`config.mk`:
```
export PLATFORM = ihp-sg13g2
export DESIGN_NAME = pl_hazard_ctrl_flat
export DESIGN_NICKNAME = d
export VERILOG_FILES = /design/src/rtl/pl_hazard_ctrl_if.sv /design/src/rtl/pl_hazard_ctrl.sv /design/src/flat_wrapper.sv
export SDC_FILE = /design/constraint.sdc
export NUM_CORES = 1
export LEC_CHECK = 0
export BUFFER_PORTS_ARGS = -buffer_cell sg13g2_buf_2
export CORE_MARGIN = 22
export CORE_UTILIZATION = 45
export CTS_BUF_LIST = sg13g2_buf_2 sg13g2_buf_4 sg13g2_buf_8
export DETAILED_ROUTE_END_ITERATION = 10
export PLACE_DENSITY_LB_ADDON = 0.25
export SETUP_SLACK_MARGIN = 0.3
export SYNTH_ARGS = -nofsm -noshare
export SYNTH_HDL_FRONTEND = slang
export SYNTH_SLANG_ARGS = --single-unit
```
`constraint.sdc`:
```
create_clock -name clk -period 4.4 [get_ports clk]
set_clock_uncertainty 0.2 [all_clocks]
set_input_delay 0.22 -clock clk [delete_from_list [all_inputs] [get_ports clk]]
set_output_delay 0.22 -clock clk [all_outputs]
set_load 0.02 [all_outputs]
```
`src/rtl/pl_hazard_ctrl_if.sv`:
```
// Pipeline hazard-control signal bundle.
// master: the pipeline datapath, which drives register numbers, write enables and memory status.
// slave:  the hazard unit, which returns stall/flush/forward controls and status.
//
// Memory handshake: MemReqM is high while the memory-stage instruction needs data memory.
// MemReadyM is high in the cycle the access completes.
// An access finishes in the cycle where MemReqM and MemReadyM are both high.
// MemReqM high with MemReadyM low means the memory stage must wait.
// MemReadyM has no meaning while MemReqM is low, except during an outstanding wait.
interface pl_hazard_ctrl_if;
   logic [4:0]  Rs1D;
   logic [4:0]  Rs2D;
   logic [4:0]  Rs1E;
   logic [4:0]  Rs2E;
   logic [4:0]  RdE;
   logic        RegWriteE;
   logic        RegWriteM;
   logic        RegWriteW;
   logic [1:0]  ResultSrcE;
   logic [4:0]  RdM;
   logic [4:0]  RdW;
   logic        PCSrcE;
   logic        MemReqM;
   logic        MemReadyM;
   logic        StallF;
   logic        StallD;
   logic        StallE;
   logic        StallM;
   logic        FlushD;
   logic        FlushE;
   logic        FlushW;
   logic [1:0]  ForwardAE;
   logic [1:0]  ForwardBE;
   logic        MemTimeout;
   logic [15:0] StallCnt;

   modport master (
      output Rs1D, Rs2D, Rs1E, Rs2E, RdE, RegWriteE, RegWriteM, RegWriteW,
             ResultSrcE, RdM, RdW, PCSrcE, MemReqM, MemReadyM,
      input  StallF, StallD, StallE, StallM, FlushD, FlushE, FlushW,
             ForwardAE, ForwardBE, MemTimeout, StallCnt
   );

   modport slave (
      input  Rs1D, Rs2D, Rs1E, Rs2E, RdE, RegWriteE, RegWriteM, RegWriteW,
             ResultSrcE, RdM, RdW, PCSrcE, MemReqM, MemReadyM,
      output StallF, StallD, StallE, StallM, FlushD, FlushE, FlushW,
             ForwardAE, ForwardBE, MemTimeout, StallCnt
   );
endinterface

```
`src/rtl/pl_hazard_ctrl.sv`:
```
// Pipeline hazard controller: load-use and data-hazard stalls, branch flushes,
// ALU operand forwarding, and a data-memory wait FSM with a sticky timeout.
// Optional feature macro: PL_HAZARD_FWD_EN enables operand forwarding.
// Without PL_HAZARD_FWD_EN, forwarding is off and any pending write to a decode
// source register stalls decode.
// o_dbg_state exposes the FSM state: 0 = RUN, 1 = MEM_WAIT, 2 = TIMEOUT.
module pl_hazard_ctrl #(
   parameter int MEM_TIMEOUT = 255
) (
   input  logic             clk,
   input  logic             rst_n,
   pl_hazard_ctrl_if.slave  hz,
   output logic [1:0]       o_dbg_state
);

   typedef enum logic [1:0] {
      ST_RUN      = 2'd0,
      ST_MEM_WAIT = 2'd1,
      ST_TIMEOUT  = 2'd2
   } state_t;

   // The last wait-counter value before a timeout is declared.
   localparam logic [15:0] LP_WAIT_LAST = 16'(MEM_TIMEOUT - 1);

   state_t      r_state;
   state_t      w_state_nxt;
   logic [15:0] r_wait_cnt;
   logic [15:0] w_wait_cnt_nxt;
   logic [15:0] r_stall_cnt;
   logic        w_mem_stall;
   logic        w_load_use;
   logic        w_data_hazard;
   logic [1:0]  w_fwd_a;
   logic [1:0]  w_fwd_b;
   logic        w_stall_f;
   logic        w_stall_d;
   logic        w_stall_e;
   logic        w_stall_m;
   logic        w_flush_d;
   logic        w_flush_e;
   logic        w_flush_w;

   // FSM state and wait counter registers.
   always_ff @(posedge clk or negedge rst_n) begin
      if (!rst_n) begin
         r_state    <= ST_RUN;
         r_wait_cnt <= 16'd0;
      end else begin
         r_state    <= w_state_nxt;
         r_wait_cnt <= w_wait_cnt_nxt;
      end
   end

   // Memory-wait next state.
   // The memory stall is combinational, so it is held in the same cycle the wait starts.
   // It is released in the same cycle MemReadyM arrives.
   always_comb begin
      w_state_nxt    = r_state;
      w_wait_cnt_nxt = r_wait_cnt;
      w_mem_stall    = 1'b0;
      case (r_state)
         ST_RUN: begin
            if (hz.MemReqM && !hz.MemReadyM) begin
               w_state_nxt    = ST_MEM_WAIT;
               w_wait_cnt_nxt = 16'd0;
               w_mem_stall    = 1'b1;
            end
         end
         ST_MEM_WAIT: begin
            if (hz.MemReadyM) begin
               w_state_nxt = ST_RUN;
            end else begin
               w_mem_stall    = 1'b1;
               w_wait_cnt_nxt = r_wait_cnt + 16'd1;
               if (r_wait_cnt == LP_WAIT_LAST) begin
                  w_state_nxt = ST_TIMEOUT;
               end
            end
         end
         ST_TIMEOUT: begin
            // Only reset leaves this state.
            w_mem_stall = 1'b1;
         end
         default: begin
            w_state_nxt    = ST_RUN;
            w_wait_cnt_nxt = 16'd0;
         end
      endcase
   end

   // Load in execute whose destination register is read by decode.
   always_comb begin
      w_load_use = (hz.ResultSrcE == 2'b01) && (hz.RdE != 5'd0) &&
                   ((hz.RdE == hz.Rs1D) || (hz.RdE == hz.Rs2D));
   end

`ifdef PL_HAZARD_FWD_EN
   // The memory stage wins over writeback because it holds the younger result.
   // Only a load still needs a bubble.
   logic w_unused_fwd;

   always_comb begin
      w_data_hazard = w_load_use;
      w_fwd_a       = 2'b00;
      w_fwd_b       = 2'b00;
      if (hz.RegWriteM && (hz.RdM != 5'd0) && (hz.RdM == hz.Rs1E)) begin
         w_fwd_a = 2'b10;
      end else if (hz.RegWriteW && (hz.RdW != 5'd0) && (hz.RdW == hz.Rs1E)) begin
         w_fwd_a = 2'b01;
      end
      if (hz.RegWriteM && (hz.RdM != 5'd0) && (hz.RdM == hz.Rs2E)) begin
         w_fwd_b = 2'b10;
      end else if (hz.RegWriteW && (hz.RdW != 5'd0) && (hz.RdW == hz.Rs2E)) begin
         w_fwd_b = 2'b01;
      end
   end

   assign w_unused_fwd = hz.RegWriteE;
`else
   // Without forwarding, decode waits until every writer of its sources has left the memory stage.
   logic w_busy_rs1;
   logic w_busy_rs2;
   logic w_unused_fwd;

   always_comb begin
      w_busy_rs1 = (hz.Rs1D != 5'd0) &&
                   ((hz.RegWriteE && (hz.Rs1D == hz.RdE)) ||
                    (hz.RegWriteM && (hz.Rs1D == hz.RdM)));
      w_busy_rs2 = (hz.Rs2D != 5'd0) &&
                   ((hz.RegWriteE && (hz.Rs2D == hz.RdE)) ||
                    (hz.RegWriteM && (hz.Rs2D == hz.RdM)));
      w_data_hazard = w_load_use || w_busy_rs1 || w_busy_rs2;
      w_fwd_a       = 2'b00;
      w_fwd_b       = 2'b00;
   end

   assign w_unused_fwd = ^{hz.Rs1E, hz.Rs2E, hz.RegWriteW, hz.RdW};
`endif

   // Control priority, highest first: reset, memory stall, taken branch, data hazard.
   always_comb begin
      w_stall_f = 1'b0;
      w_stall_d = 1'b0;
      w_stall_e = 1'b0;
      w_stall_m = 1'b0;
      w_flush_d = 1'b0;
      w_flush_e = 1'b0;
      w_flush_w = 1'b0;
      if (!rst_n) begin
         // All controls are quiet while reset is held.
      end else if (w_mem_stall) begin
         w_stall_f = 1'b1;
         w_stall_d = 1'b1;
         w_stall_e = 1'b1;
         w_stall_m = 1'b1;
         w_flush_w = 1'b1;
      end else if (hz.PCSrcE) begin
         // Stalling would keep the wrong-path instruction, so the branch wins.
         w_flush_d = 1'b1;
         w_flush_e = 1'b1;
      end else if (w_data_hazard) begin
         w_stall_f = 1'b1;
         w_stall_d = 1'b1;
         w_flush_e = 1'b1;
      end
   end

   // Saturating count of fetch-stall cycles.
   always_ff @(posedge clk or negedge rst_n) begin
      if (!rst_n) begin
         r_stall_cnt <= 16'd0;
      end else if (w_stall_f && (r_stall_cnt != 16'hFFFF)) begin
         r_stall_cnt <= r_stall_cnt + 16'd1;
      end
   end

   assign hz.StallF     = w_stall_f;
   assign hz.StallD     = w_stall_d;
   assign hz.StallE     = w_stall_e;
   assign hz.StallM     = w_stall_m;
   assign hz.FlushD     = w_flush_d;
   assign hz.FlushE     = w_flush_e;
   assign hz.FlushW     = w_flush_w;
   assign hz.ForwardAE  = w_fwd_a;
   assign hz.ForwardBE  = w_fwd_b;
   assign hz.MemTimeout = (r_state == ST_TIMEOUT);
   assign hz.StallCnt   = r_stall_cnt;
   assign o_dbg_state   = r_state;

endmodule

```
`src/flat_wrapper.sv`:
```
// flat-port wrapper written by rule: the top's interface ports become plain ports
module pl_hazard_ctrl_flat 
#(
   parameter int MEM_TIMEOUT = 255
)
  (clk, rst_n, o_dbg_state, hz_Rs1D, hz_Rs2D, hz_Rs1E, hz_Rs2E, hz_RdE, hz_RegWriteE, hz_RegWriteM, hz_RegWriteW, hz_ResultSrcE, hz_RdM, hz_RdW, hz_PCSrcE, hz_MemReqM, hz_MemReadyM, hz_StallF, hz_StallD, hz_StallE, hz_StallM, hz_FlushD, hz_FlushE, hz_FlushW, hz_ForwardAE, hz_ForwardBE, hz_MemTimeout, hz_StallCnt);
  pl_hazard_ctrl_if hz_i ();
  input  logic clk;
  input  logic rst_n;
  output logic [1:0] o_dbg_state;
  input wire logic [$bits(hz_i.Rs1D)-1:0] hz_Rs1D;
  input wire logic [$bits(hz_i.Rs2D)-1:0] hz_Rs2D;
  input wire logic [$bits(hz_i.Rs1E)-1:0] hz_Rs1E;
  input wire logic [$bits(hz_i.Rs2E)-1:0] hz_Rs2E;
  input wire logic [$bits(hz_i.RdE)-1:0] hz_RdE;
  input wire logic [$bits(hz_i.RegWriteE)-1:0] hz_RegWriteE;
  input wire logic [$bits(hz_i.RegWriteM)-1:0] hz_RegWriteM;
  input wire logic [$bits(hz_i.RegWriteW)-1:0] hz_RegWriteW;
  input wire logic [$bits(hz_i.ResultSrcE)-1:0] hz_ResultSrcE;
  input wire logic [$bits(hz_i.RdM)-1:0] hz_RdM;
  input wire logic [$bits(hz_i.RdW)-1:0] hz_RdW;
  input wire logic [$bits(hz_i.PCSrcE)-1:0] hz_PCSrcE;
  input wire logic [$bits(hz_i.MemReqM)-1:0] hz_MemReqM;
  input wire logic [$bits(hz_i.MemReadyM)-1:0] hz_MemReadyM;
  output wire logic [$bits(hz_i.StallF)-1:0] hz_StallF;
  output wire logic [$bits(hz_i.StallD)-1:0] hz_StallD;
  output wire logic [$bits(hz_i.StallE)-1:0] hz_StallE;
  output wire logic [$bits(hz_i.StallM)-1:0] hz_StallM;
  output wire logic [$bits(hz_i.FlushD)-1:0] hz_FlushD;
  output wire logic [$bits(hz_i.FlushE)-1:0] hz_FlushE;
  output wire logic [$bits(hz_i.FlushW)-1:0] hz_FlushW;
  output wire logic [$bits(hz_i.ForwardAE)-1:0] hz_ForwardAE;
  output wire logic [$bits(hz_i.ForwardBE)-1:0] hz_ForwardBE;
  output wire logic [$bits(hz_i.MemTimeout)-1:0] hz_MemTimeout;
  output wire logic [$bits(hz_i.StallCnt)-1:0] hz_StallCnt;
  assign hz_i.Rs1D = hz_Rs1D;
  assign hz_i.Rs2D = hz_Rs2D;
  assign hz_i.Rs1E = hz_Rs1E;
  assign hz_i.Rs2E = hz_Rs2E;
  assign hz_i.RdE = hz_RdE;
  assign hz_i.RegWriteE = hz_RegWriteE;
  assign hz_i.RegWriteM = hz_RegWriteM;
  assign hz_i.RegWriteW = hz_RegWriteW;
  assign hz_i.ResultSrcE = hz_ResultSrcE;
  assign hz_i.RdM = hz_RdM;
  assign hz_i.RdW = hz_RdW;
  assign hz_i.PCSrcE = hz_PCSrcE;
  assign hz_i.MemReqM = hz_MemReqM;
  assign hz_i.MemReadyM = hz_MemReadyM;
  assign hz_StallF = hz_i.StallF;
  assign hz_StallD = hz_i.StallD;
  assign hz_StallE = hz_i.StallE;
  assign hz_StallM = hz_i.StallM;
  assign hz_FlushD = hz_i.FlushD;
  assign hz_FlushE = hz_i.FlushE;
  assign hz_FlushW = hz_i.FlushW;
  assign hz_ForwardAE = hz_i.ForwardAE;
  assign hz_ForwardBE = hz_i.ForwardBE;
  assign hz_MemTimeout = hz_i.MemTimeout;
  assign hz_StallCnt = hz_i.StallCnt;
  pl_hazard_ctrl #(.MEM_TIMEOUT(MEM_TIMEOUT)) u_core (.clk(clk), .rst_n(rst_n), .hz(hz_i), .o_dbg_state(o_dbg_state));
endmodule
```
`ihp-sg13g2_excerpts/config.mk`:
```
# Excerpt of ihp-sg13g2/config.mk
# The design's config.mk overrides what is set with ?=.
export DONT_USE_CELLS += \
sg13g2_lgcp_1 \
sg13g2_sighold \
sg13g2_slgcp_1 \
sg13g2_dfrbp_2
export MIN_ROUTING_LAYER    ?= Metal2
export MAX_ROUTING_LAYER    ?= Metal5
```
`ihp-sg13g2_excerpts/tech.lef`:
```
# Excerpt of ihp-sg13g2/lef/sg13g2_tech.lef
LAYER Metal2
  TYPE ROUTING ;
  DIRECTION VERTICAL ;
  PITCH 0.48 ;
  WIDTH 0.20 ;
END Metal2
LAYER Metal3
  TYPE ROUTING ;
  DIRECTION HORIZONTAL ;
  PITCH 0.42 ;
  WIDTH 0.20 ;
END Metal3
LAYER Metal4
  TYPE ROUTING ;
  DIRECTION VERTICAL ;
  PITCH 0.48 ;
  WIDTH 0.20 ;
END Metal4
LAYER Metal5
  TYPE ROUTING ;
  DIRECTION HORIZONTAL ;
  PITCH 0.42 ;
  WIDTH 0.20 ;
END Metal5
# Excerpt of ihp-sg13g2/lef/sg13g2_stdcell.lef
SITE CoreSite
  CLASS CORE ;
  SIZE 0.48 BY 3.78 ;
END CoreSite
```
`ihp-sg13g2_excerpts/setRC.tcl`:
```
# Excerpt of ihp-sg13g2/setRC.tcl
# Resistance in kohm and capacitance in pF, per um of wire. Final timing uses extracted values instead.
set_layer_rc -layer Metal2 -resistance 2.53519E-03 -capacitance 1.69121E-04
set_layer_rc -layer Metal3 -resistance 1.54329E-03 -capacitance 1.82832E-04
set_layer_rc -layer Metal4 -resistance 6.31424E-04 -capacitance 1.66454E-04
set_layer_rc -layer Metal5 -resistance 6.84051E-04 -capacitance 8.57431E-05
set_wire_rc -signal -resistance 2.07259E-03 -capacitance 1.73072E-04
set_wire_rc -clock -resistance 2.48603E-03 -capacitance 1.44812E-04
```
`ihp-sg13g2_excerpts/cells.lib`:
```
/* An excerpt, not the whole library; the values are those that the flow read. Cells: for some kinds
   of gate, the type with the most instances after synthesis of run 1. Some cells of the worst setup
   path after synthesis of run 1 are included. Some of that path's arcs have their delay table, with
   only the index points near the path's slews and loads. Of an arc's conditions, only those that
   set its delay on the path are kept. Other cells, attributes and tables are omitted. */
/* ihp-sg13g2/lib/sg13g2_stdcell_typ_1p20V_25C.lib */
library (sg13g2_stdcell_typ_1p20V_25C) {
  delay_model : table_lookup;
  capacitive_load_unit (1,pf);
  leakage_power_unit : "1pW";
  time_unit : "1ns";
  voltage_unit : "1V";
  nom_temperature : 25;
  nom_voltage : 1.2;
  operating_conditions (sg13g2_stdcell_typ_1p20V_25C) {
    process : 1;
    temperature : 25;
    voltage : 1.2;
  }
  lu_table_template (TIMING_DELAY_7x7ds1) {
    variable_1 : input_net_transition;
    variable_2 : total_output_net_capacitance;
  }
  cell (sg13g2_a221oi_1) {
    area : 14.5152;
    pin (Y) {
      direction : "output";
      function : "!((A1*A2)+(B1*B2)+C1)";
      timing () {
        related_pin : "B1";
        timing_sense : negative_unate;
        timing_type : combinational;
        when : "(A1 * !A2 * B2 * !C1)";
        cell_rise (TIMING_DELAY_7x7ds1) {
          index_1 ("0.0186, 0.0966");
          index_2 ("0.001, 0.0234");
          values ( \
            "0.0954356, 0.296232", \
            "0.122105, 0.32595" \
          );
        }
      }
    }
    pin (A1) {
      direction : "input";
      capacitance : 0.00296655;
      rise_capacitance : 0.00294125;
      fall_capacitance : 0.00299185;
    }
    pin (A2) {
      direction : "input";
      capacitance : 0.00300247;
      rise_capacitance : 0.00305076;
      fall_capacitance : 0.00295419;
    }
    pin (B1) {
      direction : "input";
      capacitance : 0.00292453;
      rise_capacitance : 0.00291621;
      fall_capacitance : 0.00293285;
    }
    pin (B2) {
      direction : "input";
      capacitance : 0.00302059;
      rise_capacitance : 0.00308525;
      fall_capacitance : 0.00295594;
    }
    pin (C1) {
      direction : "input";
      capacitance : 0.0028559;
      rise_capacitance : 0.00293337;
      fall_capacitance : 0.00277843;
    }
  }
  cell (sg13g2_and4_1) {
    area : 14.5152;
    pin (X) {
      direction : "output";
      function : "(A*B*C*D)";
      timing () {
        related_pin : "B";
        timing_sense : positive_unate;
        timing_type : combinational;
        cell_rise (TIMING_DELAY_7x7ds1) {
          index_1 ("0.0966, 0.174, 0.3294");
          index_2 ("0.001, 0.0234");
          values ( \
            "0.157046, 0.240545", \
            "0.18056, 0.26552", \
            "0.217087, 0.304998" \
          );
        }
      }
    }
    pin (A) {
      direction : "input";
      capacitance : 0.00236977;
      rise_capacitance : 0.0023564;
      fall_capacitance : 0.00238314;
    }
    pin (B) {
      direction : "input";
      capacitance : 0.00249579;
      rise_capacitance : 0.00253026;
      fall_capacitance : 0.00246131;
    }
    pin (C) {
      direction : "input";
      capacitance : 0.00249119;
      rise_capacitance : 0.00253497;
      fall_capacitance : 0.00244741;
    }
    pin (D) {
      direction : "input";
      capacitance : 0.00249915;
      rise_capacitance : 0.00255237;
      fall_capacitance : 0.00244592;
    }
  }
  cell (sg13g2_buf_8) {
    area : 23.5872;
    pin (X) {
      direction : "output";
      function : "A";
      timing () {
        related_pin : "A";
        timing_sense : positive_unate;
        timing_type : combinational;
        cell_rise (TIMING_DELAY_7x7ds1) {
          index_1 ("0.174, 0.3294, 0.6408");
          index_2 ("0.001, 0.1872");
          values ( \
            "0.118276, 0.194256", \
            "0.153844, 0.234287", \
            "0.202884, 0.292883" \
          );
        }
      }
    }
    pin (A) {
      direction : "input";
      capacitance : 0.00856578;
      rise_capacitance : 0.00870885;
      fall_capacitance : 0.00842272;
    }
  }
  cell (sg13g2_dfrbpq_1) {
    area : 48.9888;
    cell_leakage_power : 510.516;
    pin (Q) {
      direction : "output";
      function : "IQ";
      timing () {
        related_pin : "CLK";
        timing_sense : non_unate;
        timing_type : rising_edge;
        cell_rise (TIMING_DELAY_7x7ds1) {
          index_1 ("0.0186, 0.0966, 0.174");
          index_2 ("0.001, 0.0234, 0.039");
          values ( \
            "0.156312, 0.221556, 0.264872", \
            "0.193883, 0.259702, 0.303134", \
            "0.219552, 0.28525, 0.328671" \
          );
        }
      }
    }
    pin (CLK) {
      direction : "input";
      capacitance : 0.00276968;
      rise_capacitance : 0.00296935;
      fall_capacitance : 0.00253673;
    }
    pin (D) {
      direction : "input";
      capacitance : 0.00141962;
      rise_capacitance : 0.00140953;
      fall_capacitance : 0.00142972;
    }
    pin (RESET_B) {
      direction : "input";
      capacitance : 0.00508666;
      rise_capacitance : 0.00509659;
      fall_capacitance : 0.00507838;
    }
    ff (IQ,IQN) {
      clear : "RESET_B'";
      clocked_on : "CLK";
      next_state : "D";
    }
  }
  cell (sg13g2_inv_1) {
    area : 5.4432;
    cell_leakage_power : 63.0032;
    pin (Y) {
      direction : "output";
      function : "!(A)";
    }
    pin (A) {
      direction : "input";
      capacitance : 0.00286745;
      rise_capacitance : 0.0029192;
      fall_capacitance : 0.00281571;
    }
  }
  cell (sg13g2_nand2_1) {
    area : 7.2576;
    cell_leakage_power : 81.2456;
    pin (Y) {
      direction : "output";
      function : "!(A*B)";
    }
    pin (A) {
      direction : "input";
      capacitance : 0.00288593;
      rise_capacitance : 0.00292764;
      fall_capacitance : 0.00284422;
    }
    pin (B) {
      direction : "input";
      capacitance : 0.00297812;
      rise_capacitance : 0.00309603;
      fall_capacitance : 0.0028602;
    }
  }
  cell (sg13g2_nand3_1) {
    area : 9.072;
    pin (Y) {
      direction : "output";
      function : "!(A*B*C)";
      timing () {
        related_pin : "C";
        timing_sense : negative_unate;
        timing_type : combinational;
        cell_fall (TIMING_DELAY_7x7ds1) {
          index_1 ("0.0966, 0.174");
          index_2 ("0.001, 0.0234");
          values ( \
            "0.0828929, 0.223763", \
            "0.099889, 0.250183" \
          );
        }
      }
    }
    pin (A) {
      direction : "input";
      capacitance : 0.00287977;
      rise_capacitance : 0.00291574;
      fall_capacitance : 0.0028438;
    }
    pin (B) {
      direction : "input";
      capacitance : 0.00300949;
      rise_capacitance : 0.00311491;
      fall_capacitance : 0.00290407;
    }
    pin (C) {
      direction : "input";
      capacitance : 0.00297917;
      rise_capacitance : 0.00310025;
      fall_capacitance : 0.00285809;
    }
  }
  cell (sg13g2_nor2_1) {
    area : 7.2576;
    cell_leakage_power : 82.9235;
    pin (Y) {
      direction : "output";
      function : "!(A+B)";
      timing () {
        related_pin : "B";
        timing_sense : negative_unate;
        timing_type : combinational;
        cell_fall (TIMING_DELAY_7x7ds1) {
          index_1 ("0.0186, 0.0966");
          index_2 ("0.001, 0.0234");
          values ( \
            "0.0219387, 0.0737406", \
            "0.0431965, 0.119781" \
          );
        }
      }
    }
    pin (A) {
      direction : "input";
      capacitance : 0.00304068;
      rise_capacitance : 0.00301218;
      fall_capacitance : 0.00306918;
    }
    pin (B) {
      direction : "input";
      capacitance : 0.00291906;
      rise_capacitance : 0.00299277;
      fall_capacitance : 0.00284534;
    }
  }
  cell (sg13g2_xor2_1) {
    area : 14.5152;
    cell_leakage_power : 184.817;
    pin (X) {
      direction : "output";
      function : "(A^B)";
      timing () {
        related_pin : "B";
        timing_sense : positive_unate;
        timing_type : combinational;
        when : "!A";
        cell_fall (TIMING_DELAY_7x7ds1) {
          index_1 ("0.0186, 0.0966");
          index_2 ("0.001, 0.0234");
          values ( \
            "0.0809645, 0.141876", \
            "0.112178, 0.174534" \
          );
        }
      }
    }
    pin (A) {
      direction : "input";
      capacitance : 0.00574527;
      rise_capacitance : 0.00581365;
      fall_capacitance : 0.00567688;
    }
    pin (B) {
      direction : "input";
      capacitance : 0.00513561;
      rise_capacitance : 0.00521677;
      fall_capacitance : 0.00505445;
    }
  }
}
```
Use of the excerpt's cells after synthesis of run 1
Cells by type
  dfrbpq_1: count 34, total area 1665.6 µm²
  xor2_1: count 32, total area 464.5 µm²
  nor2_1: count 30, total area 217.7 µm²
  nand2_1: count 20, total area 145.2 µm²
  inv_1: count 15, total area 81.6 µm²
  nand3_1: count 10, total area 90.7 µm²
  a221oi_1: count 4, total area 58.1 µm²
  and4_1: count 3, total area 43.5 µm²
  buf_8: count 1, total area 23.6 µm²
  types not in the excerpt (17): count 95, total area 994.1 µm²
  all cells: count 244, total area 3784.7 µm²

Worst setup path after synthesis of run 1, arc by arc
Ideal clock, no wire load.
Launch
  path kind: reg2reg
  launch clock arrival: 0.0000 ns
Arc by arc
  dfrbpq_1: arc CLK -> Q, transitions rise -> rise, input slew 0.0000 ns, load 0.0317 pF, cell delay 0.2354 ns
  nand3_1: arc C -> Y, transitions rise -> fall, input slew 0.1363 ns, load 0.0178 pF, cell delay 0.2011 ns
  nor3_1: arc C -> Y, transitions fall -> rise, input slew 0.1770 ns, load 0.0086 pF, cell delay 0.1710 ns
  and4_1: arc B -> X, transitions rise -> rise, input slew 0.1641 ns, load 0.0059 pF, cell delay 0.1962 ns
  nor2_1: arc B -> Y, transitions rise -> fall, input slew 0.0520 ns, load 0.0029 pF, cell delay 0.0364 ns
  a221oi_1: arc B1 -> Y, transitions fall -> rise, input slew 0.0237 ns, load 0.0207 pF, cell delay 0.2742 ns
  buf_8: arc A -> X, transitions rise -> rise, input slew 0.3237 ns, load 0.0348 pF, cell delay 0.1671 ns
  nor3_1: arc C -> Y, transitions rise -> fall, input slew 0.0441 ns, load 0.0050 pF, cell delay 0.0418 ns
  xor2_1: arc B -> X, transitions fall -> fall, input slew 0.0440 ns, load 0.0014 pF, cell delay 0.0923 ns
At the end point
  arrival time: 1.4156 ns
  required time: 4.0720 ns
  slack: 2.6564 ns

==> results of run 1 <==
-- sequential cells by signal (all words and copies together) (netlist names) --
signal / cells
u_core.r_wait_cnt: 16
u_core.o_dbg_state: 2
u_core.hz.StallCnt: 16
-- area by class of cell --
cell class / instances / area (µm²) / share of cell area
timing repair buffer: 62 / 548 / 0.124
tie: 4 / 29.0 / 0.00655
inverter: 15 / 81.6 / 0.0184
clock buffer: 9 / 131 / 0.0295
multi-input combinational: 184 / 1940 / 0.438
sequential: 34 / 1670 / 0.376
clock inverter: 6 / 32.7 / 0.00737
-- cell families after synthesis --
group | after synthesis | synth area share
AND/OR/NAND/NOR | 113 | 0.264
XOR/XNOR | 46 | 0.176
flip-flops | 34 | 0.440
buffers and inverters | 25 | 0.0451
AO/OA/AOI/OAI | 23 | 0.0628
multiplexers | 2 | 0.00959
other | 1 | 0.00192
-- layer usage --
metal | vias up | GRT usage | routed length [µm]
Metal1 | 974 | - | -
Metal2 | 751 | 0.146 | 4070
Metal3 | 12 | 0.0863 | 2860
Metal4 | 0 | 0 | 50
Metal5 | - | 0 | 0
-- worst max path at each step --
stage,startpoint,to,slack [ns],depth (start not counted)
global route,u_core.hz.StallCnt[0],u_core.hz.StallCnt[10],2.08,8
global placement,u_core.hz.StallCnt[0],u_core.hz.StallCnt[10],2.31,8
finish,u_core.hz.StallCnt[0],u_core.hz.StallCnt[10],2.29,8
detailed placement,u_core.hz.StallCnt[0],u_core.hz.StallCnt[10],2.30,8
CTS,u_core.hz.StallCnt[0],u_core.hz.StallCnt[10],2.29,8
floorplan,u_core.hz.StallCnt[0],u_core.hz.StallCnt[4],2.66,8
-- cells in the final DEF (no fill, tap or decap), types with 10 or more instances in the layout --
master    synthesis  layout
inv_1            15      21
nand3_1          10      10
nor2_1           30      30
nor4_1           11      11
dfrbpq_1         34      34
nor3_1           10      10
nand2_1          20      20
xor2_1           32      32
xnor2_1          14      14
buf_2             0      54
-- report_power, final --
part	switching, µW	total [µW]	internal, µW
Combinational	70.1	125	54.8
Sequential	25.0	490	465
Clock	73.3	152	78.9
-- stage by stage --
step,instances,utilization,instance area [µm²]
floorplan,247,-,3810
global placement,299,0.516,4270
detailed placement,299,0.516,4270
CTS,314,0.535,4430
global route,314,0.535,4430
finish,314,0.535,4430
==> results by group, run 1 <==
Critical path
  – Crit-path max cell delay: 0.41 ns
  – Slowest cell on the critical path: a221oi_1
  – Largest delay share family, worst path: simple AND/OR/NAND/NOR gates
  – CP Max Fanout: 8
  – Buf/Inv on CP: 1
  – CP arrival: 2.00 ns
  – R2R Path End: u_core.hz.StallCnt[10]
  – Setup Crit Path Kind: reg2reg
  – Worst EP required: roughly 4.3 ns
  – Reg2reg path depth: 8
  – Startpoint types: flop
  – Launching point of the worst reg2reg path: u_core.hz.StallCnt[0]
  – Worst Setup End Kind: flop
  – Crit-path cells: nand3_1 > nor3_1 > and4_1 > nor2_1 > a221oi_1 > buf_1 > nor4_1 > xor2_1
  – Flop2flop setup slack: 2.29 ns

Final layout
  – Fillcell total: 486
  – Share of cells above drive strength 1: 0.204
  – # diodes: 0
  – Area Growth Syn to Fin: 17.0%
  – Nets: 355

STA
  – Setup ws final: 2.29 ns
  – Hold WS: 0.0266 ns
  – Setup-failing EPs final: 0
  – Least-Margin Pin Slew: 0.495 ns
  – Fin crit share: 0.479
  – Post-layout min period: 2.11 ns
  – Final hold violations: 0
  – Max Slew Vio Count: 0
  – Setup TNS Final: 0 ns
  – Worst rel slew slack: 0.803
  – Max-fanout violation count: 0
  – Unrepaired setup endpoints after global routing: no
  – Highest clock rate: 475 MHz

Clock network
  – CTS tree: done
  – Clock Latency Late Sink: around 0.22 ns
  – CTS buffer count: 9
  – Clock root buffer: buf_4
  – CTS Sinks: 34
  – Worst-path clk slew: 0.04 ns
  – CTS Buffer Depth: 2
  – # Post-CTS Setup Buffers: 0
  – CTS H-Tree Depth: 3
  – Hold buffers post-CTS: 0
  – CTS resizes: 0

Floorplanning
  – Die Y: 136 µm
  – Die width: 136 µm
  – Tapcell Cnt: 0
  – Ports: 75
  – Die area: around 18000 µm²
  – Placeable Area: approximately 8300 µm²
  – FP Rows: 24
  – Initial core utilization: 0.457

Yosys
  – Netlist cell types: 26
  – Most common cell in the synthesized netlist: dfrbpq_1
  – Synth Cell Area: 3780 µm²
  – Mean Syn Cell Area: ~16 µm²
  – Top_reg_cell synth: dfrbpq_1
  – Commonest cells post-synth: dfrbpq_1, xor2_1, nor2_1, nand2_1, inv_1
  – Area share of the leading cell type in the synthesized netlist: 0.440
  – Synth area leader: dfrbpq_1
  – Cell count after synthesis: 244
  – Yosys warning count: 1
  – Flops & latches, synth: 34
  – Synth area leaders: dfrbpq_1, xor2_1, nor2_1
  – Sequential fraction of the synthesis area: 0.440

Outcome
  – Status: complete, no violations

Placed design
  – Hpwl dp: 5740 µm
  – # port buffers: 54
  – Place WS: roughly 2.3 ns
  – GPL Wtd Cong: between 0.5 and 0.6

Global routing
  – Vias in the first global route: 1800
  – Total gr overflow: 0
  – Initial antenna violation count: 0
  – Global-route wire length before repair: 11000 µm
  – Pin count of the biggest net entering global routing: 9
  – Gr usage total: 0.0560

Routing
  – Wire length per cell: 22.2 µm
  – 1st-pass router iterations: 4
  – Vias per cell: 5.53
  – Final ANT Viol Nets: 0
  – Routed via count: between 1500 and 2000
  – Final WL: about 7000 µm
  – Drt initial violations: 63
  – Remaining DRCs: 0

Power and ir drop
  – Pleak: roughly 0.26 µW
  – Total power: 767 µW
  – Maximum VDD drop: 0.00139 V
  – Cell Pwr Density: 173 nW/µm²

Worst hold path
  – Tightest Hold Check Type: in2async

Flow run
  – MaxCap Viol Count: 0
No activity file was read; power rests on OpenSTA's default activity.
==> inputs of run 2 (changes only) <==
--- a/config.mk
+++ b/config.mk
@@ -5,6 +5,7 @@
 export SDC_FILE = /design/constraint.sdc
 export NUM_CORES = 1
 export LEC_CHECK = 0
+export ABC_AREA = 1
 export BUFFER_PORTS_ARGS = -buffer_cell sg13g2_buf_2
 export CORE_MARGIN = 22
 export CORE_UTILIZATION = 45
==> constraint.sdc (replaced) <==
create_clock -name clk -period 2.1 [get_ports clk]
set_clock_uncertainty 0.2 [all_clocks]
set_input_delay 0.105 -clock clk [delete_from_list [all_inputs] [get_ports clk]]
set_output_delay 0.105 -clock clk [all_outputs]
set_load 0.02 [all_outputs]
==> run 2 against run 1 <==
Net effect: die area increased by 4.0%; non-clock buffer count grew 28; combinational power increased to 3.7 times the previous value; final cell count increased by 25%; utilization increased by 4.5 points; hold slack improved by 0.079 ns; area after synthesis up 6.0%; via count rose by 19%; sequential share of layout area shrank 3.8 points.
==> results by group, run 2 <==
STA
  – Post-layout min period: 1.71 ns
  – Least-Margin Pin Slew: 0.232 ns (-0.263 ns)
  – Setup TNS Final: 0 ns (unchanged)
  – Setup-failing EPs final: 0 (unchanged)
  – Worst rel slew slack: 0.907 (+0.105)
  – Unrepaired setup endpoints after global routing: yes
  – Final hold violations: 0 (unchanged)
  – Max Slew Vio Count: 0 (unchanged)
  – Max-fanout violation count: 0 (unchanged)
  – Fin crit share: 0.816
  – Highest clock rate: roughly 580 MHz

Global routing
  – Initial antenna violation count: 0 (unchanged)
  – Vias in the first global route: 2102 (+17%)
  – Total gr overflow: 0 (unchanged)
  – Pin count of the biggest net entering global routing: 9 (unchanged)
  – Gr usage total: 0.0584 (+0.00236)
  – Global-route wire length before repair: 12700 µm (+16%)

Clock network
  – CTS Sinks: 34 (unchanged)
  – CTS buffer count: 9 (unchanged)
  – CTS tree: done
  – Worst-path clk slew: 0.04 ns (about the same)
  – Clock Latency Late Sink: 0.22 ns (about the same)
  – CTS H-Tree Depth: 3 (unchanged)
  – CTS Buffer Depth: 2 (unchanged)
  – Clock root buffer: buf_4

Worst hold path
  – Hold endpoint: u_core.hz.StallCnt[3]
  – Min-Delay Path Depth: 2
  – Tightest Hold Check Type: reg2reg
  – Hold path start: u_core.hz.StallCnt[3]

Floorplanning
  – Initial core utilization: 0.470 (+0.0126)
  – Die width: 138 µm (+2.0%)
  – Ports: 75 (unchanged)
  – FP Rows: 24 (unchanged)
  – Die area: 19200 µm² (+4.0%)
  – Die Y: 138 µm (+2.0%)
  – Tapcell Cnt: 0 (unchanged)
  – Placeable Area: 8530 µm² (+3.2%)

Critical path
  – Reg2reg path depth: 11 (+3)
  – Worst Setup End Kind: flop
  – R2R Path End: u_core.hz.StallCnt[5]
  – Flop2flop setup slack: 0.39 ns (-1.91 ns)
  – CP Max Fanout: 4 (-4)
  – Setup Crit Path Kind: in2reg
  – Launching point of the worst reg2reg path: u_core.hz.StallCnt[0]
  – Startpoint types: primary input
  – CP arrival: 1.62 ns (-0.38 ns)
  – Worst EP required: 2.01 ns (-2.29 ns)

Yosys
  – Cell count after synthesis: 296 (+21%)
  – Synth Cell Area: 4010 µm² (+6.0%)
  – Netlist cell types: 22 (-15%)
  – Synth area leader: dfrbpq_1
  – Sequential fraction of the synthesis area: 0.415 (-0.0249)
  – Area share of the leading cell type in the synthesized netlist: 0.415 (-0.0249)
  – Synth area leaders: dfrbpq_1, nand2_1, nor2_1
  – Mean Syn Cell Area: 13.6 µm² (-13%)
  – Commonest cells post-synth: nand2_1, nor2_1, dfrbpq_1, inv_1, nand3_1
  – Yosys warning count: 1 (unchanged)
  – Top_reg_cell synth: dfrbpq_1
  – Most common cell in the synthesized netlist: nand2_1
  – Flops & latches, synth: 34 (unchanged)

Power and ir drop
  – Maximum VDD drop: 0.00515 V (+270%)
  – Pleak: 0.249 µW (-2.5%)
  – Cell Pwr Density: 367 nW/µm² (+110%)

Final layout
  – Fin cells: 393 (+25%)
  – Area Growth Syn to Fin: 23.4%
  – Area of the multi-input gates: 2090 µm² (+7.6%)
  – Reg area: 1670 µm² (+0.33%)
  – Share of cells above drive strength 1: 0.262 (+0.0583)
  – Most frequent cells in the layout: buf_2, inv_1, nand2_1, nor2_1, dfrbpq_1
  – Most common cell after layout, fill and taps aside: buf_2
  – Fillcell total: 486 (unchanged)
  – Nets: 434 (+22%)
  – # diodes: 0 (unchanged)
  – Layout Utilization: 0.580 (+0.0446)

Placed design
  – # port buffers: 54 (unchanged)
  – Dpl cells: 359 (+20%)
  – Hpwl dp: 6380 µm (+11%)
  – GPL Wtd Cong: 0.599 (+19%)

Outcome
  – Status: complete, no violations

Routing
  – Final WL: 7990 µm (+15%)
  – Vias per cell: 5.27 (-4.8%)
  – Wire length per cell: 20.3 µm (-8.4%)
  – Remaining DRCs: 0 (unchanged)
  – Final ANT Viol Nets: 0 (unchanged)
  – 1st-pass router iterations: 4 (unchanged)
  – Routed via count: 2070 (+19%)
  – Drt initial violations: 142 (+130%)

Flow run
  – MaxCap Viol Count: 0 (unchanged)
run 2: cell count changes after synthesis, sizes merged, moves of 6 or more:
cell,change
and2,-7
inv,+16
nand2,+41
nand3,+19
nor2,+6
nor2b,+11
nor3,+10
xor2,-19
run 2: logic make-up (layout without fill, tap and decap cells):
logic type / Yosys count / in the layout / share of synthesized area
buffers and inverters: 42 / 136 / 0.0678
other: 1 / 4 / 0.00181
AO/OA/AOI/OAI: 19 / 19 / 0.0439
flip-flops: 34 / 34 / 0.415
AND/OR/NAND/NOR: 176 / 176 / 0.384
XOR/XNOR: 24 / 24 / 0.0868
run 2: layout make-up:
class,instances,share of cell area
sequential,34,0.338
tie,4,0.00587
clock buffer,9,0.0264
timing repair buffer,90,0.168
clock inverter,6,0.00660
inverter,31,0.0341
multi-input combinational,219,0.422
run 2: critical path: stages:
cell and delay [ns]:
dlygate4sd3_1 0.37, buf_2 0.09, inv_1 0.05, nand2_1 0.07
a21oi_1 0.13, o21ai_1 0.11, nor2_1 0.10, nand3_1 0.14
nor2_2 0.10, nand2_2 0.09, nor3_2 0.13, nand2_1 0.07
nand2_1 0.04, nor2_1 0.04
run 2: worst max path at each step:
stage	from	slack, ns	endpoint	depth (start not counted)
2_1_floorplan	u_core.hz.StallCnt[0]	0.21	u_core.hz.StallCnt[9]	11
3_3_place_gp	u_core.hz.StallCnt[0]	0.20	u_core.hz.StallCnt[0]	11
3_5_place_dp	u_core.hz.StallCnt[0]	0.18	u_core.hz.StallCnt[5]	11
4_1_cts	u_core.hz.StallCnt[0]	0.29	u_core.hz.StallCnt[5]	11
5_1_grt	u_core.hz.StallCnt[0]	0.25	u_core.hz.StallCnt[5]	11
6_report	hz_MemReadyM	0.39	u_core.r_wait_cnt[15]	14
run 2: routing by layer:
layer	wire [µm]	global-route usage	vias to the layer above
Metal4	167	0	0
Metal5	0	0	-
Metal2	4150	0.145	886
Metal1	-	-	1156
Metal3	3680	0.0944	28
run 2: what timing repair did:
action / CTS / global route
endpoints found under the hold margin: 5 / 0
pin swaps: 0 / 16
setup buffers: 2 / 14
gates resized for setup: 2 / 12
endpoints found under the setup margin: 15 / 19
hold buffers: 3 / 0
run 2: power by group:
part           internal [µW]  switching, µW  total, µW
Clock                    166            160        326
Sequential               982           46.1       1030
Combinational            186            277        463
run 2: per-stage QoR:
stage	power, µW	setup WS, ns	hold WS [ns]	area, µm²
floorplan	1320	0.205	0.00201	4040
global placement	1470	0.198	0.0905	4550
detailed placement	1480	0.178	0.0965	4550
CTS	1810	0.295	0.108	4790
global route	1910	0.246	0.133	4950
finish	1820	0.386	0.106	4950
==> inputs of run 3 (changes only) <==
==> constraint.sdc (replaced) <==
create_clock -name clk -period 1.4 [get_ports clk]
set_clock_uncertainty 0.2 [all_clocks]
set_input_delay 0.07 -clock clk [delete_from_list [all_inputs] [get_ports clk]]
set_output_delay 0.07 -clock clk [all_outputs]
set_load 0.02 [all_outputs]
==> run 3 against run 2 <==
Net effect: total power increased by 82%; sequential share of layout area decreased by 6.3 points; wire length increased by 29%; highest routed layer is now Metal5; largest power group unchanged; the flow now finishes with violations (hold timing, setup timing).
==> results by group, run 3 (synthesis results as in run 2) <==
Outcome
  – Status: complete, but fails checks
  – Failing checks: hold timing, setup timing

Clock network
  – CTS Buffer Depth: 2 (unchanged)
  – CTS buffer count: 9 (unchanged)
  – Clock root buffer: buf_4
  – CTS tree: done
  – CTS Sinks: 34 (unchanged)
  – CTS H-Tree Depth: 3 (unchanged)
  – Hold buffers post-CTS: 3 (unchanged)
  – Worst-path clk slew: 0.04 ns (about the same)
  – Clock Latency Late Sink: 0.23 ns (about the same)

Floorplanning
  – Tapcell Cnt: 0 (unchanged)
  – Die area: 19200 µm² (unchanged)
  – Initial core utilization: 0.470 (unchanged)
  – Die width: 138 µm (unchanged)
  – FP Rows: 24 (unchanged)
  – Ports: 75 (unchanged)
  – Placeable Area: 8530 µm² (unchanged)
  – Die Y: 138 µm (unchanged)

Power and ir drop
  – Pleak: 0.200 µW (-20%)
  – P_int: 2380 µW (+79%)
  – Cell Pwr Density: 541 nW/µm² (+47%)
  – Switching share of power: 0.279 (+0.0128)
  – Clock power share: 0.154 (-0.025)
  – Reg power frac: 0.462 (-0.104)
  – Maximum VDD drop: 0.00415 V (-19%)
  – Switching power: 921 µW (+91%)
  – Comb power frac: 0.384 (+0.129)

STA
  – Worst rel slew slack: 0.902 (-0.00491)
  – Fin crit share: 1.18
  – Max-fanout violation count: 0 (unchanged)
  – Setup-failing EPs final: 29 (+29)
  – Final hold violations: 1 (+1)
  – Highest clock rate: 604 MHz
  – Post-layout min period: about 1.7 ns
  – Least-Margin Pin Slew: 0.244 ns (+0.0123 ns)
  – Hold WS: -0.0407 ns (-0.147 ns)
  – Max Slew Vio Count: 0 (unchanged)
  – Unrepaired setup endpoints after global routing: yes
  – Setup ws final: -0.256 ns (-0.641 ns)

Routing
  – Wire length per cell: 21.7 µm (+6.8%)
  – Remaining DRCs: 0 (unchanged)
  – Final ANT Viol Nets: 0 (unchanged)
  – Vias per cell: 5.32 (+0.91%)
  – Drt initial violations: 128 (-9.9%)
  – Routed via count: 2514 (+21%)
  – Final WL: 10300 µm (+29%)
  – 1st-pass router iterations: 4 (unchanged)

Critical path
  – Crit-path cells: nand2_2 > nor3_2 > nand4_1 > nor3_2 > nand3_1 > nor3_2 > nand3_1 > buf_2 > buf_8 > nand3_1 > nand2_2
  – Worst Setup End Kind: flop
  – Buf/Inv on CP: 2 (-1)
  – Crit-path max cell delay: 0.19 ns (-0.18 ns)
  – Worst EP required: 1.31 ns (-0.70 ns)
  – Startpoint types: flop
  – CP arrival: 1.57 ns (-0.05 ns)
  – Slowest cell on the critical path: dfrbpq_2
  – Setup Crit Path Kind: reg2reg
  – Largest delay share family, worst path: simple AND/OR/NAND/NOR gates
  – CP Max Fanout: 7 (+3)

Global routing
  – Metal4 usage: 0 (unchanged)
  – GR Layer Usage Metal2: 0.180 (+0.0349)
  – GR peak layer: Metal2
  – Initial antenna violation count: 0 (unchanged)
  – Gr usage total: 0.0678 (+0.00942)
  – Total gr overflow: 0 (unchanged)
  – Pin count of the biggest net entering global routing: 9 (unchanged)
  – Global-route wire length before repair: 14900 µm (+17%)
  – Vias in the first global route: 2453 (+17%)
  – Global Route Metal3 Usage: 0.101 (+0.00658)

Final layout
  – Most common cell after layout, fill and taps aside: buf_1
  – # diodes: 0 (unchanged)
  – Layout Utilization: 0.716 (+0.136)
  – Fillcell total: 397 (-18%)
  – Nets: 514 (+18%)
  – Share of cells above drive strength 1: 0.387 (+0.125)
  – Most frequent cells in the layout: buf_1, buf_2, nand2_2, inv_1, nand3_1
  – Area Growth Syn to Fin: 52.3%

Worst hold path
  – Tightest Hold Check Type: in2reg

Placed design
  – GPL Wtd Cong: 0.583 (-2.7%)
  – # port buffers: 54 (unchanged)
  – Hpwl dp: 7060 µm (+11%)

Flow run
  – MaxCap Viol Count: 0 (unchanged)
run 3: cell types whose count changed in the layout (fill, tap and decap cells not counted), sizes merged:
cell / previous run / this run
buf: 96 / 176
run 3: layout make-up:
type	instances	area, µm²	area share
inverter	31	194	0.0318
tie	4	29.0	0.00475
timing repair buffer	170	1780	0.291
clock inverter	6	32.7	0.00534
sequential	34	1680	0.275
clock buffer	9	131	0.0214
multi-input combinational	219	2270	0.371
run 3: repair_timing:
item | CTS | global route
setup buffers | 36 | 27
gates resized for setup | 45 | 36
setup endpoints to repair | 41 | 42
hold endpoints to repair | 9 | 2
pin swaps | 22 | 25
run 3: worst paths after layout:
kind	startpoint	end	cells past startpoint	slack, ns
min in group asynchronous	rst_n	u_core.hz.StallCnt[9]	3	0.09
worst max-delay path	u_core.hz.StallCnt[0]	u_core.hz.StallCnt[1]	11	-0.26
worst min-delay path	hz_MemReadyM	u_core.r_wait_cnt[0]	5	-0.04
worst min register to register	u_core.r_wait_cnt[14]	u_core.r_wait_cnt[14]	2	0.12
max in group asynchronous	rst_n	u_core.r_wait_cnt[8]	3	0.53
worst max register to register	u_core.hz.StallCnt[0]	u_core.hz.StallCnt[1]	11	-0.26
run 3: per-stage QoR:
stage	worst slack, ns	TNS (ns)	std cells	power (µW)	instance area [µm²]
4_1_cts	-0.267	-3.94	446	3040	5660
6_report	-0.256	-4.74	473	3300	6110
5_1_grt	-0.413	-8.57	473	3450	6110
3_3_place_gp	-0.160	-2.39	392	2360	4920
3_5_place_dp	-0.269	-4.14	392	2370	4920
2_1_floorplan	-0.494	-7.12	299	2050	4150
run 3: tightest hold or removal path, delay by kind of cell:
family / cells / cell delay (ns)
compound gates: 1 / 0.05
buf+inv: 3 / 0.18
simple gates: 1 / 0.04
run 3: per-layer routing:
| metal | routed length (µm) | part of all wire |
|---|---|---|
| Metal2 | 5640 | 0.55 |
| Metal3 | 4220 | 0.41 |
| Metal4 | 399 | 0.039 |
| Metal5 | 7 | 0.00068 |
run 3: power by group through the flow:
stage               Sequential (µW)  Combinational, µW  Clock (µW)
finish                         1530               1270         507
global route                   1530               1360         551
CTS                            1530               1010         505
detailed placement             1540                831           0
global placement               1540                824           0
floorplan                      1610                444           0
